==> config.mk <==
export PLATFORM = ihp-sg13g2
export DESIGN_NAME = gf2_poly_divider_flat
export DESIGN_NICKNAME = d
export VERILOG_FILES = /design/src/rtl/gf2_div_pkg.sv /design/src/rtl/gf2_poly_divider_if.sv /design/src/rtl/gf2_deg_enc.sv /design/src/rtl/gf2_poly_divider.sv /design/src/flat_wrapper.sv
export SDC_FILE = /design/constraint.sdc
export NUM_CORES = 1
export LEC_CHECK = 0
export BUFFER_PORTS_ARGS = -buffer_cell sg13g2_buf_4
export CORE_MARGIN = 20
export CORE_UTILIZATION = 43
export CTS_BUF_LIST = sg13g2_buf_2 sg13g2_buf_4 sg13g2_buf_8
export CTS_CLUSTER_SIZE = 6
export DETAILED_ROUTE_END_ITERATION = 7
export PLACE_DENSITY = 0.66
export SLEW_MARGIN = 40
export SYNTH_ARGS = -nofsm -noshare
export SYNTH_HDL_FRONTEND = slang
export SYNTH_HIERARCHICAL = 1
export SYNTH_SLANG_ARGS = --single-unit
==> constraint.sdc <==
create_clock -name clk -period 1.7 [get_ports clk]
set_clock_uncertainty 0.2 [all_clocks]
set_input_delay 0 -clock clk [delete_from_list [all_inputs] [get_ports clk]]
set_output_delay 0 -clock clk [all_outputs]
set_load 0.01 [all_outputs]
==> src/rtl/gf2_div_pkg.sv <==
// Shared types and sizing for the GF(2) polynomial divider.
package gf2_div_pkg;

  typedef enum logic [1:0] {
    IDLE,
    DIV,
    DONE
  } state_e;

  localparam int DEF_N = 32;

  function automatic int cnt_width(input int n);
    return $clog2(2 * n + 1);
  endfunction

  localparam int CNT_W = cnt_width(DEF_N);

endpackage

==> src/rtl/gf2_poly_divider_if.sv <==
// Handshake and operand/result bundle of the GF(2) polynomial divider.
interface gf2_poly_divider_if
  import gf2_div_pkg::*;
#(
  parameter int N = DEF_N
);
  logic           start;
  logic [2*N-1:0] dividend;
  logic [N-1:0]   divisor;
  logic           busy;
  logic           done;
  logic           div_zero;
  logic [2*N-1:0] quotient;
  logic [N-1:0]   remainder;

  modport master (
    output start, dividend, divisor,
    input  busy, done, div_zero, quotient, remainder
  );

  modport slave (
    input  start, dividend, divisor,
    output busy, done, div_zero, quotient, remainder
  );
endinterface

==> src/rtl/gf2_deg_enc.sv <==
// Priority encoder: index of the highest set bit of vec_i, plus an all-zero flag.
module gf2_deg_enc #(
  parameter int N = 32,
  localparam int DW = (N > 1) ? $clog2(N) : 1
) (
  input  logic [N-1:0]  vec_i,
  output logic [DW-1:0] deg_o,
  output logic          zero_o
);

  always_comb begin
    deg_o  = '0;
    zero_o = ~|vec_i;
    for (int unsigned i = 0; i < N; i++) begin
      if (vec_i[i]) deg_o = DW'(i);
    end
  end

endmodule

==> src/rtl/gf2_poly_divider.sv <==
// Bit-serial GF(2) polynomial divider: 2N-bit dividend / N-bit divisor, one dividend bit per clock.
// Build option: define GF2_DIV_QUOTIENT_EN to keep the quotient register; otherwise quotient is tied to 0.
module gf2_poly_divider
  import gf2_div_pkg::*;
#(
  parameter int N = DEF_N
) (
  input logic              clk,
  input logic              rst,
  gf2_poly_divider_if.slave bus
);

  localparam int CW = cnt_width(N);
  localparam int DW = (N > 1) ? $clog2(N) : 1;

  state_e         state_q, state_d;
  logic [2*N-1:0] dvd_q, dvd_d;
  logic [N-1:0]   dsr_q, dsr_d;
  logic [DW-1:0]  deg_q, deg_d;
  logic [N-1:0]   rem_q, rem_d;
  logic [CW-1:0]  cnt_q, cnt_d;
  logic           dz_q, dz_d;

  logic [DW-1:0]  enc_deg;
  logic           enc_zero;
  logic [N-1:0]   win;
  logic [N-1:0]   win_red;
  logic           qbit;

  gf2_deg_enc #(.N(N)) u_deg_enc (
    .vec_i  (bus.divisor),
    .deg_o  (enc_deg),
    .zero_o (enc_zero)
  );

  // deg(r) < deg(divisor) <= N-1 keeps r[N-1] at 0, so the shifted-in
  // window fits in N bits and the t[N] overflow bit never needs storage.
  always_comb begin
    win     = {rem_q[N-2:0], dvd_q[2*N-1]};
    qbit    = win[deg_q];
    win_red = qbit ? (win ^ dsr_q) : win;
  end

`ifdef GF2_DIV_QUOTIENT_EN
  logic [2*N-1:0] quo_q, quo_d;

  always_ff @(posedge clk) begin
    if (rst) quo_q <= '0;
    else     quo_q <= quo_d;
  end

  assign bus.quotient = quo_q;
`else
  assign bus.quotient = '0;
`endif

  always_comb begin
    state_d = state_q;
    dvd_d   = dvd_q;
    dsr_d   = dsr_q;
    deg_d   = deg_q;
    rem_d   = rem_q;
    cnt_d   = cnt_q;
    dz_d    = dz_q;
`ifdef GF2_DIV_QUOTIENT_EN
    quo_d   = quo_q;
`endif
    unique case (state_q)
      IDLE: begin
        if (bus.start) begin
          dvd_d   = bus.dividend;
          dsr_d   = bus.divisor;
          deg_d   = enc_deg;
          rem_d   = '0;
          cnt_d   = '0;
          dz_d    = enc_zero;
`ifdef GF2_DIV_QUOTIENT_EN
          quo_d   = '0;
`endif
          state_d = enc_zero ? DONE : DIV;
        end
      end
      DIV: begin
        dvd_d = {dvd_q[2*N-2:0], 1'b0};
        rem_d = win_red;
        cnt_d = cnt_q + CW'(1);
`ifdef GF2_DIV_QUOTIENT_EN
        quo_d = {quo_q[2*N-2:0], qbit};
`endif
        if (cnt_q == CW'(2 * N - 1)) state_d = DONE;
      end
      DONE:    state_d = IDLE;
      default: state_d = IDLE;
    endcase
  end

  always_ff @(posedge clk) begin
    if (rst) begin
      state_q <= IDLE;
      dvd_q   <= '0;
      dsr_q   <= '0;
      deg_q   <= '0;
      rem_q   <= '0;
      cnt_q   <= '0;
      dz_q    <= 1'b0;
    end else begin
      state_q <= state_d;
      dvd_q   <= dvd_d;
      dsr_q   <= dsr_d;
      deg_q   <= deg_d;
      rem_q   <= rem_d;
      cnt_q   <= cnt_d;
      dz_q    <= dz_d;
    end
  end

  assign bus.busy      = (state_q != IDLE);
  assign bus.done      = (state_q == DONE);
  assign bus.div_zero  = dz_q;
  assign bus.remainder = rem_q;

endmodule

==> src/flat_wrapper.sv <==
// flat-port wrapper written by rule: the top's interface ports become plain ports
module gf2_poly_divider_flat import gf2_div_pkg::*;
#(
  parameter int N = DEF_N
)
  (clk, rst, bus_start, bus_dividend, bus_divisor, bus_busy, bus_done, bus_div_zero, bus_quotient, bus_remainder);
  gf2_poly_divider_if #(.N(N)) bus_i ();
  input logic clk;
  input logic rst;
  input wire logic [$bits(bus_i.start)-1:0] bus_start;
  input wire logic [$bits(bus_i.dividend)-1:0] bus_dividend;
  input wire logic [$bits(bus_i.divisor)-1:0] bus_divisor;
  output wire logic [$bits(bus_i.busy)-1:0] bus_busy;
  output wire logic [$bits(bus_i.done)-1:0] bus_done;
  output wire logic [$bits(bus_i.div_zero)-1:0] bus_div_zero;
  output wire logic [$bits(bus_i.quotient)-1:0] bus_quotient;
  output wire logic [$bits(bus_i.remainder)-1:0] bus_remainder;
  assign bus_i.start = bus_start;
  assign bus_i.dividend = bus_dividend;
  assign bus_i.divisor = bus_divisor;
  assign bus_busy = bus_i.busy;
  assign bus_done = bus_i.done;
  assign bus_div_zero = bus_i.div_zero;
  assign bus_quotient = bus_i.quotient;
  assign bus_remainder = bus_i.remainder;
  gf2_poly_divider #(.N(N)) u_core (.clk(clk), .rst(rst), .bus(bus_i));
endmodule
# Yosys cells after proc, flatten, opt, wreduce, memory -nomap -nowiden
# Cells that the tools add are included.
dict set report totals {
  ff_bits 143
  latch_bits 0
  mem_bits_rw 0
  rom_bits 0
  inputBits 99
  output_inout_bits 99
  word_cells 67
  memories 0
}
dict set report classes {
  add_sub_neg 1
  multipliers 0
  n_div 0
  magnitude_cmp 1
  n_eq_ne 5
  shifts 0
  muxes 44
  bitwise 1
  reduce_logical 8
}
# cell n
set ops {}
lappend ops {{5-bit 2-to-1 mux} 30}
lappend ops {{64-bit case mux with 2 select lines} 1}
lappend ops {{32-bit 2-to-1 mux} 2}
lappend ops {{64-bit 2-to-1 mux} 1}
lappend ops {{32-bit case mux with 2 select lines} 1}
lappend ops {{32-bit OR reduction} 1}
lappend ops {{32-bit bitwise XOR} 1}
lappend ops {{7-bit case mux with 2 select lines} 1}
lappend ops {{7-bit by 1-bit adder with 7-bit output, second input constant} 1}
lappend ops {{7-bit by 6-bit equality test with 1-bit output, second input constant} 1}
lappend ops {{7-bit 2-to-1 mux} 1}
lappend ops {{5-bit by 6-bit less-than comparator with 1-bit output, second input constant} 1}
lappend ops {{2-bit 2-to-1 mux} 3}
lappend ops {{2-bit AND reduction} 3}
lappend ops {{1-bit binary-select mux with 5-bit select} 1}
lappend ops {{2-bit case mux with 2 select lines} 1}
lappend ops {{2-bit nonzero test} 2}
lappend ops {{2-bit by 1-bit equality test with 1-bit output, second input constant} 1}
lappend ops {{2-bit equality test, second input constant} 1}
lappend ops {{2-bit zero test} 1}
lappend ops {{1-bit 2-to-1 mux} 2}
lappend ops {{2-bit by 1-bit != test with 1-bit output, second input constant} 1}
lappend ops {{2-bit != test, second input constant} 1}
lappend ops {{1-bit zero test} 1}

# Depth between registers and ports, before layout
# Gate-level depths: netlist of the first run.
dict set report depth {
  depth_word 31
  mapped_depth 10
  mapped_depth_nobuf 8
}

# Cells and area by module
# Netlist of the first run, hierarchy kept.
# mod instances cells_each area_each_um2 seq_area_each_um2
set modules_own_cells {}
lappend modules_own_cells {gf2_poly_divider 1 1003 14813.3 7005.4}
lappend modules_own_cells {gf2_deg_enc 1 68 642.3 0.0}

# Least setup slack after synthesis of the first run
# Ideal clock, no wire load.
dict set report synth_path {
  kind {register -> register}
  from {register u_core.deg_q[2]}
  to {register u_core.rem_q[21] (netlist: u_core/bus.remainder[21])}
  setup_ps 120
  arrival_time_ps 1149
  t_required_ps 1380
  setup_slack_ps 231
  stages_incl_launch_ff 11
  path_buffers 4
  synth_period_minus_slack_ps 1469
  path_cell_list {dfrbpq_1 -> buf_16 -> buf_16 -> mux2_1 -> o21ai_1 -> nor4_1 -> nor4_2 -> buf_8 -> buf_16 -> nand3_1 -> nand3_1}
}
dict set report synth_via {
  elab_chain_cells 4
}
# element line_no
set synth_lines {}
lappend synth_lines {{from (decl)} gf2_poly_divider.sv:19} ;# logic [DW-1:0] deg_q, deg_d;
lappend synth_lines {{from (signal assigned)} gf2_poly_divider.sv:110} ;# deg_q <= deg_d;
lappend synth_lines {{1-bit binary-select mux with 5-bit select} gf2_poly_divider.sv:40} ;# qbit = win[deg_q];
lappend synth_lines {{1-bit 2-to-1 mux (not written as such)} gf2_poly_divider.sv:40}
lappend synth_lines {{32-bit 2-to-1 mux} gf2_poly_divider.sv:41} ;# win_red = qbit ? (win ^ dsr_q) : win;
lappend synth_lines {{32-bit case mux with 2 select lines} gf2_poly_divider.sv:68} ;# unique case (state_q)
lappend synth_lines {{to (signal assigned)} gf2_poly_divider.sv:111} ;# rem_q <= rem_d;
lappend synth_lines {{to (decl)} gf2_poly_divider.sv:20} ;# logic [N-1:0] rem_q, rem_d;
# No other way between the ends. The select of a mux whose other input is x is not followed.
# A chain may end at the register's enable or synchronous reset.

# Final worst setup path of the first run
dict set report layout_path {
  from {register u_core.deg_q[2]}
  to {register u_core.rem_q[10] (netlist: u_core/bus.remainder[10])}
}
# Same word-level chain as after synthesis.

==> impl_metrics.tcl, run 1 <==
set metrics [dict create \
    outcome "complete, but fails checks" \
    violations "max-fanout violations" \
    min_period_over_period_pct 95.77 \
    p_seq_share_pct 52.0 \
    hold_depth 4 \
    nNetsFinal 1677 \
    clock_latency_ps 300 \
    yosysWarningCount 5 \
    die_w_um 229.6 \
    power_frac_clock_pct 34.4 \
    start_kind "flip-flop" \
    grtUsageTotal_pct 8.894 \
    design_area_um2 22050 \
    rsz0062_at_grt "yes" \
    grt_pass1_vias 8522 \
    grt_use_metal4_pct 0.1422 \
    path_class "reg2reg" \
    setup_tns_ps 0 \
    internal_power_uw 7591 \
    cts_root_buffer "buf_8" \
    clock-sinks 143 \
    synth_largest_area_cell "dfrbpq_1" \
    synthDominantCellAreaShare_pct 45.33 \
    crit_path_max_fanout 8 \
    htree_levels 5 \
    cp-end-kind "flip-flop" \
    grt_start_max_net_pins 17 \
    initial_core_util_pct 44.13 \
    dieArea_um2 52710 \
    max-cap-violations 0 \
    reg2reg_depth 10 \
    grt_antenna_before_repair 0 \
    drv_slew 0 \
    place_area_um2 18570 \
    drcViolationCount 0 \
    synth-seq-area-share_pct 45.33 \
    num_vias 8259 \
    use_metal2_pct 23.24 \
    switching_share_pct 19.48 \
    wl_per_cell_um 22.14 \
    pin_count 198 \
    areaGrowthSynthToFinish_pct 42.68 \
    synth_cell_types 35 \
    yosys-top-cells-area "dfrbpq_1, a21oi_1, nand2_1, buf_1, nor2_1" \
    cts_buffer_depth 3 \
    max_stage_delay_ps 190 \
    finalPower_uw 9429 \
    max_freq_mhz 614.2 \
    ant_nets 0 \
    hold_class "in2reg" \
    ir_drop_v 0.01081 \
    crit_arrival_ps 1610 \
    reg2reg_from "u_core/deg_q[2]$_SDFFE_PP0P_" \
    synthCells 1071 \
    finalWeightedCongestion 0.5251 \
    hp-start "bus_divisor[27]" \
    tritoncts "built" \
    via_per_inst 5.191 \
    fillCellCount 1865 \
    syn_avg_cell_area_um2 14.43 \
    yosysMostFrequentCell "nand2_1" \
    reg2reg_slack_ps 70 \
    io_buffers 133 \
    slew_headroom_pct 88.97 \
    tapCellCount 0 \
    powerDensity_nw_per_um2 427.5 \
    hpwlAfterDp_um 26530 \
    setup_viol 0 \
    clkTransAtPathRegs_ps 30 \
    hold_violations 0 \
    grt_most_used_layer "Metal2" \
    tightest_slew_ps 276.6 \
    diodes 0 \
    grt_pass1_wl_um 55270 \
    netlist_top_cells_count "nand2_1, a21oi_1, dfrbpq_1" \
    cp.required_ps 1680 \
    crit_path_cell_trace "buf_8 > buf_16 > mux2_2 > o21ai_1 > nor4_2 > nor4_2 > buf_4 > buf_2 > nand3_1 > nand3_1" \
    netlist_area_um2 15460 \
    p_leak_uw 0.9636 \
    r2r-end "u_core/bus.remainder[10]$_SDFFE_PP0P_" \
    combPwrFrac_pct 13.6 \
    netSwitchingPower_uw 1836 \
    drt_iter0_markers 493 \
    synth_ff_type "dfrbpq_1" \
    wirelength_um 35220 \
    cts_buffers 49 \
    period_needed_ps 1628 \
    drv_fanout 1 \
    hold_ws_ps 67.23 \
    fin_util_pct 62.96 \
    drt_pass1_iterations 6 \
    die_y_um 229.6 \
    layout-drive-gt1-share_pct 16.22 \
    grt-ovfl-total 0 \
    core_area_um2 35030 \
    whs_endpoint "u_core/dsr_q[27]$_SDFFE_PP0P_" \
    ys_ff_latch 143 \
    grt_use_metal3_pct 13.28 \
    rows 49 \
    slowest_stage "dfrbpq_2" \
]
kinds of logic (layout without fill, tap and decap cells):
family                 after synthesis  in the layout  share of synthesized area [%]
multiplexers                        17             17                          2.137
buffers and inverters              154            469                          9.814
other                                2            207                        0.09392
AND/OR/NAND/NOR                    522            522                          28.43
flip-flops                         143            143                          45.33
AO/OA/AOI/OAI                      233            233                          14.20
critical path, delay by kind of cell (launching register included):
kind,cells,cell delay [ps]
buffers and inverters,4,430
and+or+nand+nor,4,390
DFF,1,190
muxes,1,170
AOI/OAI and AO/OA,1,120
worst max path at each step:
| stage | start | endpoint | cells after the start | slack, ps |
|---|---|---|---|---|
| floorplan | u_core/deg_q[2]$_SDFFE_PP0P_ | u_core/bus.remainder[21]$_SDFFE_PP0P_ | 10 | 230 |
| global placement | u_core/deg_q[2]$_SDFFE_PP0P_ | u_core/bus.remainder[28]$_SDFFE_PP0P_ | 9 | 60 |
| detailed placement | u_core/deg_q[2]$_SDFFE_PP0P_ | u_core/bus.remainder[29]$_SDFFE_PP0P_ | 9 | 20 |
| CTS | u_core/deg_q[2]$_SDFFE_PP0P_ | u_core/bus.remainder[29]$_SDFFE_PP0P_ | 9 | 9 |
| global route | u_core/deg_q[2]$_SDFFE_PP0P_ | u_core/bus.remainder[10]$_SDFFE_PP0P_ | 10 | -40 |
| finish | u_core/deg_q[2]$_SDFFE_PP0P_ | u_core/bus.remainder[10]$_SDFFE_PP0P_ | 10 | 70 |
placed cells by master, fill, tap and decap left out, drive strengths merged:
master	count
a21o	2
a21oi	178
a221oi	2
a22oi	35
and2	5
and3	1
and4	1
buf	321
dfrbpq	143
dlygate4sd3	121
inv	27
mux2	17
nand2	209
nand2b	9
nand3	66
nand3b	33
nand4	3
nor2	99
nor2b	35
nor3	8
nor4	15
o21ai	16
or2	35
or3	2
or4	1
tiehi	143
tielo	64
routing by layer:
metal / share of wire, % / routed length [um]
Metal5: 0 / 0
Metal4: 3.2 / 1122
Metal3: 41 / 14410
Metal2: 56 / 19690
power groups by stage:
| stage | sequential [uW] | clock, uW | combinational (uW) |
|---|---|---|---|
| after global placement | 4940 | 0 | 973 |
| final | 4910 | 3240 | 1280 |
| after floorplan | 4910 | 0 | 774 |
| after detailed placement | 4940 | 0 | 984 |
| after global routing | 4920 | 3460 | 1420 |
| after CTS | 4900 | 3290 | 1170 |
layout make-up:
| type | count | area (um^2) | share of cell area, % |
|---|---|---|---|
| multi-input cells | 772 | 6980 | 31.65 |
| inverters | 12 | 67.13 | 0.3044 |
| tie cells | 207 | 1502 | 6.812 |
| flip-flops and latches | 143 | 7011 | 31.79 |
| clock inverters | 15 | 81.65 | 0.3702 |
| repair buffers | 393 | 5256 | 23.83 |
| clock buffers | 49 | 1156 | 5.241 |
what timing repair did:
item | 4_1_cts | 5_1_grt
setup buffers | 0 | 8
gates resized for setup | 0 | 36
hold endpoints to repair | 118 | 0
hold buffers | 121 | 0
setup endpoints to repair | 0 | 41
metrics by stage:
stage	setup slack, ps	std cells
6_report	71.88	1591
4_1_cts	9.285	1583
5_1_grt	-40.81	1591
3_5_place_dp	20.21	1398
3_3_place_gp	58.20	1398
2_1_floorplan	230.7	1276
flip-flops by register name, summed over array words and instances (netlist names):
name,cells
u_core/dvd_q,64
u_core/state_q,2
u_core/bus.remainder,32
u_core/bus.div_zero,1
u_core/cnt_q,7
u_core/dsr_q,32
u_core/deg_q,5
(Power assumes the default switching activity.)
==> inputs of run 2 (changes only) <==
==> constraint.sdc (replaced) <==
create_clock -name clk -period 1.7 [get_ports clk]
set_clock_uncertainty 0.2 [all_clocks]
set_input_delay 0.34 -clock clk [delete_from_list [all_inputs] [get_ports clk]]
set_output_delay 0.34 -clock clk [all_outputs]
set_load 0.01 [all_outputs]
==> run 2 against run 1 <==
Effect of this change:
- the flow still finishes with violations (max-fanout violations)
- combinational power is 20% lower
- design area is 9.5% lower
- routed wire length is 5.6% lower
- highest routed layer unchanged
- largest cell class unchanged
==> impl_metrics.tcl, run 2 (synthesized netlist as in run 1, its figures left out) <==
set metrics [dict create \
    htree_levels 5 \
    tapCellCount 0 \
    final_common_cell "nand2_1" \
    crit_buf_inv 4 \
    netSwitchingPower_uw 1805 \
    initial_core_util_pct 44.13 \
    tightest_slew_ps 299.8 \
    grt-ovfl-total 0 \
    largest-register "u_core/dvd_q" \
    switching_share_pct 19.65 \
    cp-end-kind "flip-flop" \
    crit_arrival_ps 1610 \
    slew_headroom_pct 88.04 \
    max_stage_delay_ps 230 \
    cp.required_ps 1680 \
    rsz0062_at_grt "yes" \
    num_vias 7780 \
    die_w_um 229.6 \
    ant_nets 0 \
    clock_latency_ps 310 \
    violations "max-fanout violations" \
    hold_class "in2reg" \
    setup_viol 0 \
    wirelength_um 33250 \
    nNetsFinal 1566 \
    diodes 0 \
    dieArea_um2 52710 \
    max-cap-violations 0 \
    grt_pass1_wl_um 51240 \
    drt_iter0_markers 404 \
    grtUsageTotal_pct 8.299 \
    final_cell_mix "nand2_1, a21oi_1, tiehi" \
    worst_path_most_repeated_cell "buf_1" \
    grt_antenna_before_repair 0 \
    rows 49 \
    internal_power_uw 7381 \
    wl_per_cell_um 22.47 \
    io_buffers 133 \
    layout-drive-gt1-share_pct 16.42 \
    drv_slew 0 \
    start_kind "flip-flop" \
    tritoncts "built" \
    combPwrFrac_pct 11.1 \
    cts_buffer_depth 3 \
    fillCellCount 2005 \
    cts_root_buffer "buf_8" \
    outcome "complete, but fails checks" \
    power_frac_clock_pct 35.4 \
    finalWeightedCongestion 0.5290 \
    core_area_um2 35030 \
    fin_util_pct 56.98 \
    powerDensity_nw_per_um2 460.3 \
    place_area_um2 18610 \
    min_period_over_period_pct 95.85 \
    drcViolationCount 0 \
    p_seq_share_pct 53.5 \
    pin_count 198 \
    crit_path_cell_trace "buf_8 > mux2_2 > o21ai_1 > nor4_1 > nor4_2 > buf_4 > buf_1 > buf_1 > or2_1 > nand3_1" \
    cts_buffers 49 \
    areaGrowthSynthToFinish_pct 29.12 \
    multiInputGateArea_um2 6929 \
    via_per_inst 5.257 \
    clock-sinks 143 \
    period_needed_ps 1630 \
    die_y_um 229.6 \
    setup_tns_ps 0 \
    largest_register_ffs 64 \
    hold_violations 0 \
    hpwlAfterDp_um 26840 \
    design_area_um2 19960 \
    max_freq_mhz 613.7 \
    path_class "reg2reg" \
    seq_area_um2 7007 \
    p_leak_uw 1.046 \
    drv_fanout 1 \
    ir_drop_v 0.01666 \
    slowest_stage "dfrbpq_2" \
    clkTransAtPathRegs_ps 30 \
    grt_pass1_vias 8031 \
    cp_top_family "buffers and inverters" \
    drt_pass1_iterations 5 \
    crit_path_max_fanout 8 \
    grt_start_max_net_pins 17 \
]
==> run 2: worst paths after layout <==
kind                            startpoint                                     to  slack (ps)  cells past startpoint
min                        bus_divisor[10]          u_core/dsr_q[10]$_SDFFE_PP0P_          20                      3
max           u_core/deg_q[2]$_SDFFE_PP0P_  u_core/bus.remainder[21]$_SDFFE_PP0P_          70                     10
min reg2reg  u_core/dvd_q[23]$_SDFFE_PP0P_          u_core/dvd_q[23]$_SDFFE_PP0P_         100                      2
max reg2reg   u_core/deg_q[2]$_SDFFE_PP0P_  u_core/bus.remainder[21]$_SDFFE_PP0P_          70                     10
==> run 2: layout make-up <==
type / instances / area share [%]
multi-input combinational: 772 / 34.72
timing repair buffer: 282 / 16.12
clock buffer: 49 / 5.791
tie: 207 / 7.527
clock inverter: 15 / 0.4091
sequential: 143 / 35.11
inverter: 12 / 0.3273
==> run 2: tightest hold or removal path, stage by stage <==
cell,delay [ps]
buf_4,70
nand2_1,30
a21oi_1,50
==> run 2: timing repair <==
item | in CTS | in global routing
setup buffers | 0 | 1
resized for setup | 0 | 10
setup endpoints to repair | 0 | 31
hold buffers | 3 | 1
endpoints found under the hold margin | 3 | 1
==> run 2: power groups by stage <==
stage / logic, uW / clock network, uW / registers, uW
finish: 1020 / 3250 / 4910
CTS: 991 / 3280 / 4910
global placement: 965 / 0 / 4940
detailed placement: 982 / 0 / 4950
floorplan: 774 / 0 / 4910
global route: 1150 / 3440 / 4930
==> run 2: per-layer routing <==
layer | vias to the layer above | wire [um] | global-route usage (%)
Metal1 | 4276 | - | -
Metal2 | 3371 | 18680 | 20.98
Metal3 | 133 | 13890 | 12.91
Metal4 | 0 | 680 | 0.1673
Metal5 | - | 0 | 0
==> run 2: stage by stage <==
step / power (uW) / hold WS [ps] / cells / worst slack, ps
after floorplan: 5683 / 72.77 / 1276 / 230.7
after global placement: 5908 / 88.00 / 1411 / 57.85
after detailed placement: 5931 / 94.41 / 1411 / 16.90
after CTS: 9187 / 3.163 / 1478 / 16.21
after global routing: 9520 / 0.2469 / 1480 / -28.54
final: 9187 / 21.45 / 1480 / 70.47
==> inputs of run 3 (changes only) <==
- CORE_UTILIZATION: 43 -> 45
- PLACE_DENSITY: 0.66 -> 0.68
==> run 3 against run 2 <==
Effect of this change:
- the flow still finishes with violations (max-fanout violations)
- design area increased by 0.87%
- setup slack got worse by 12 ps
- sequential cell count unchanged
- final cell count about the same
- largest power group unchanged
- first-iteration DRC count decreased by 2.5%
- worst hold slack improved by 1.6 ps
- combinational power increased by 8%
- register-to-register slack about the same
- via count increased by 1.3%
- routed wire length decreased by 0.45%
==> impl_metrics.tcl, run 3 (synthesized netlist as in run 1, its figures left out) <==
set metrics [dict create \
    num_vias 7885 \
    crit_buf_inv 3 \
    max-cap-violations 0 \
    grt_pass1_wl_um 51260 \
    via_per_inst 5.331 \
    rsz0062_at_grt "yes" \
    cts_buffers 49 \
    grt_pass1_vias 8000 \
    max_freq_mhz 609.1 \
    cp_top_family "simple AND/OR/NAND/NOR gates" \
    start_kind "flip-flop" \
    crit_arrival_ps 1620 \
    drv_slew 0 \
    largest_register_ffs 64 \
    tapCellCount 0 \
    wl_per_cell_um 22.38 \
    max_stage_delay_ps 220 \
    clkTransAtPathRegs_ps 20 \
    wirelength_um 33100 \
    hold_class "in2reg" \
    drcViolationCount 0 \
    grtUsageTotal_pct 8.569 \
    min_period_over_period_pct 96.57 \
    final_cell_mix "nand2_1, a21oi_1, tiehi" \
    drv_fanout 1 \
    ir_drop_v 0.009382 \
    drt_pass1_iterations 5 \
    cts_buffer_depth 3 \
    initial_core_util_pct 46.10 \
    rows 48 \
    period_needed_ps 1642 \
    violations "max-fanout violations" \
    diodes 0 \
    fillCellCount 1898 \
    hpwlAfterDp_um 26430 \
    setup_viol 0 \
    seq_area_um2 7007 \
    pin_count 198 \
    layout-drive-gt1-share_pct 16.70 \
    tightest_slew_ps 247.5 \
    grt-ovfl-total 0 \
    setup_tns_ps 0 \
    largest-register "u_core/dvd_q" \
    dieArea_um2 50780 \
    htree_levels 5 \
    outcome "complete, but fails checks" \
    multiInputGateArea_um2 7002 \
    drt_iter0_markers 394 \
    place_area_um2 18580 \
    ant_nets 0 \
    tritoncts "built" \
    cp.required_ps 1680 \
    design_area_um2 20130 \
    grt_antenna_before_repair 0 \
    path_class "reg2reg" \
    final_cells 1479 \
    nNetsFinal 1565 \
    finalPower_uw 9260 \
    crit_path_cell_trace "buf_8 > mux2_2 > o21ai_1 > nor4_2 > nor4_2 > buf_2 > buf_4 > nand3_1 > nand3_1" \
    dpl.cell_count 1408 \
    finalWeightedCongestion 0.5255 \
    final_common_cell "nand2_1" \
    cp-end-kind "flip-flop" \
    io_buffers 133 \
    crit_path_max_fanout 7 \
    powerDensity_nw_per_um2 459.9 \
    clock_latency_ps 300 \
    grt_start_max_net_pins 17 \
    slowest_stage "dfrbpq_2" \
    die_w_um 225.3 \
    hold_violations 0 \
    core_area_um2 33530 \
    slew_headroom_pct 90.13 \
    clock-sinks 143 \
    cts_root_buffer "buf_8" \
    areaGrowthSynthToFinish_pct 30.25 \
    die_y_um 225.3 \
    p_leak_uw 0.9394 \
]
run 3: cell count changes in the layout (fill, tap and decap cells not counted), sizes merged:
cell,change
buf,+2
dlygate4sd3,-3
run 3: per-layer routing:
metal	wire length [um]	vias up	GRT usage (%)
Metal5	0	-	0
Metal4	793	0	0.1205
Metal3	13900	149	13.36
Metal2	18400	3465	21.72
Metal1	-	4271	-
run 3: area by class of cell:
type                       count  share of cell area, %
clock buffer                  49                  5.741
multi-input combinational    772                  34.78
tie                          207                  7.462
sequential                   143                  34.81
clock inverter                15                 0.4056
timing repair buffer         281                  16.48
inverter                      12                 0.3244
run 3: worst reg2reg max path: stages, from the launching register on:
cell and delay [ps]:
dfrbpq_2 220, buf_8 90, mux2_2 180, o21ai_1 130, nor4_2 70, nor4_2 180, buf_2 160, buf_4 130
nand3_1 110, nand3_1 60
run 3: final timing paths:
| kind | startpoint | cells after the start | endpoint | slack, ps |
|---|---|---|---|---|
| min reg2reg | u_core/cnt_q[5]$_SDFFE_PP0P_ | 2 | u_core/cnt_q[5]$_SDFFE_PP0P_ | 100 |
| max | u_core/deg_q[2]$_SDFFE_PP0P_ | 9 | u_core/bus.remainder[21]$_SDFFE_PP0P_ | 60 |
| min | bus_divisor[2] | 3 | u_core/dsr_q[2]$_SDFFE_PP0P_ | 20 |
| max reg2reg | u_core/deg_q[2]$_SDFFE_PP0P_ | 9 | u_core/bus.remainder[21]$_SDFFE_PP0P_ | 60 |
run 3: power by group:
group          total [uW]  switching [uW]  internal, uW
Clock                3250            1110          2130
Sequential           4910            93.7          4820
Combinational        1100             608           497
run 3: what timing repair did:
action,CTS,global route
hold buffers,1,0
pin swaps,1,8
setup buffers,2,4
setup endpoints to repair,7,27
hold endpoints to repair,1,0
gates resized for setup,4,28
run 3: stage by stage:
| step | utilization, % | setup slack (ps) | hold WS, ps |
|---|---|---|---|
| after floorplan | - | 230.7 | 72.77 |
| after global placement | 55.41 | 84.58 | 83.71 |
| after detailed placement | 55.43 | -101.1 | 89.81 |
| after CTS | 59.27 | -0.4887 | 1.658 |
| after global routing | 60.04 | -40.89 | 5.301 |
| final | 60.04 | 58.26 | 23.04 |
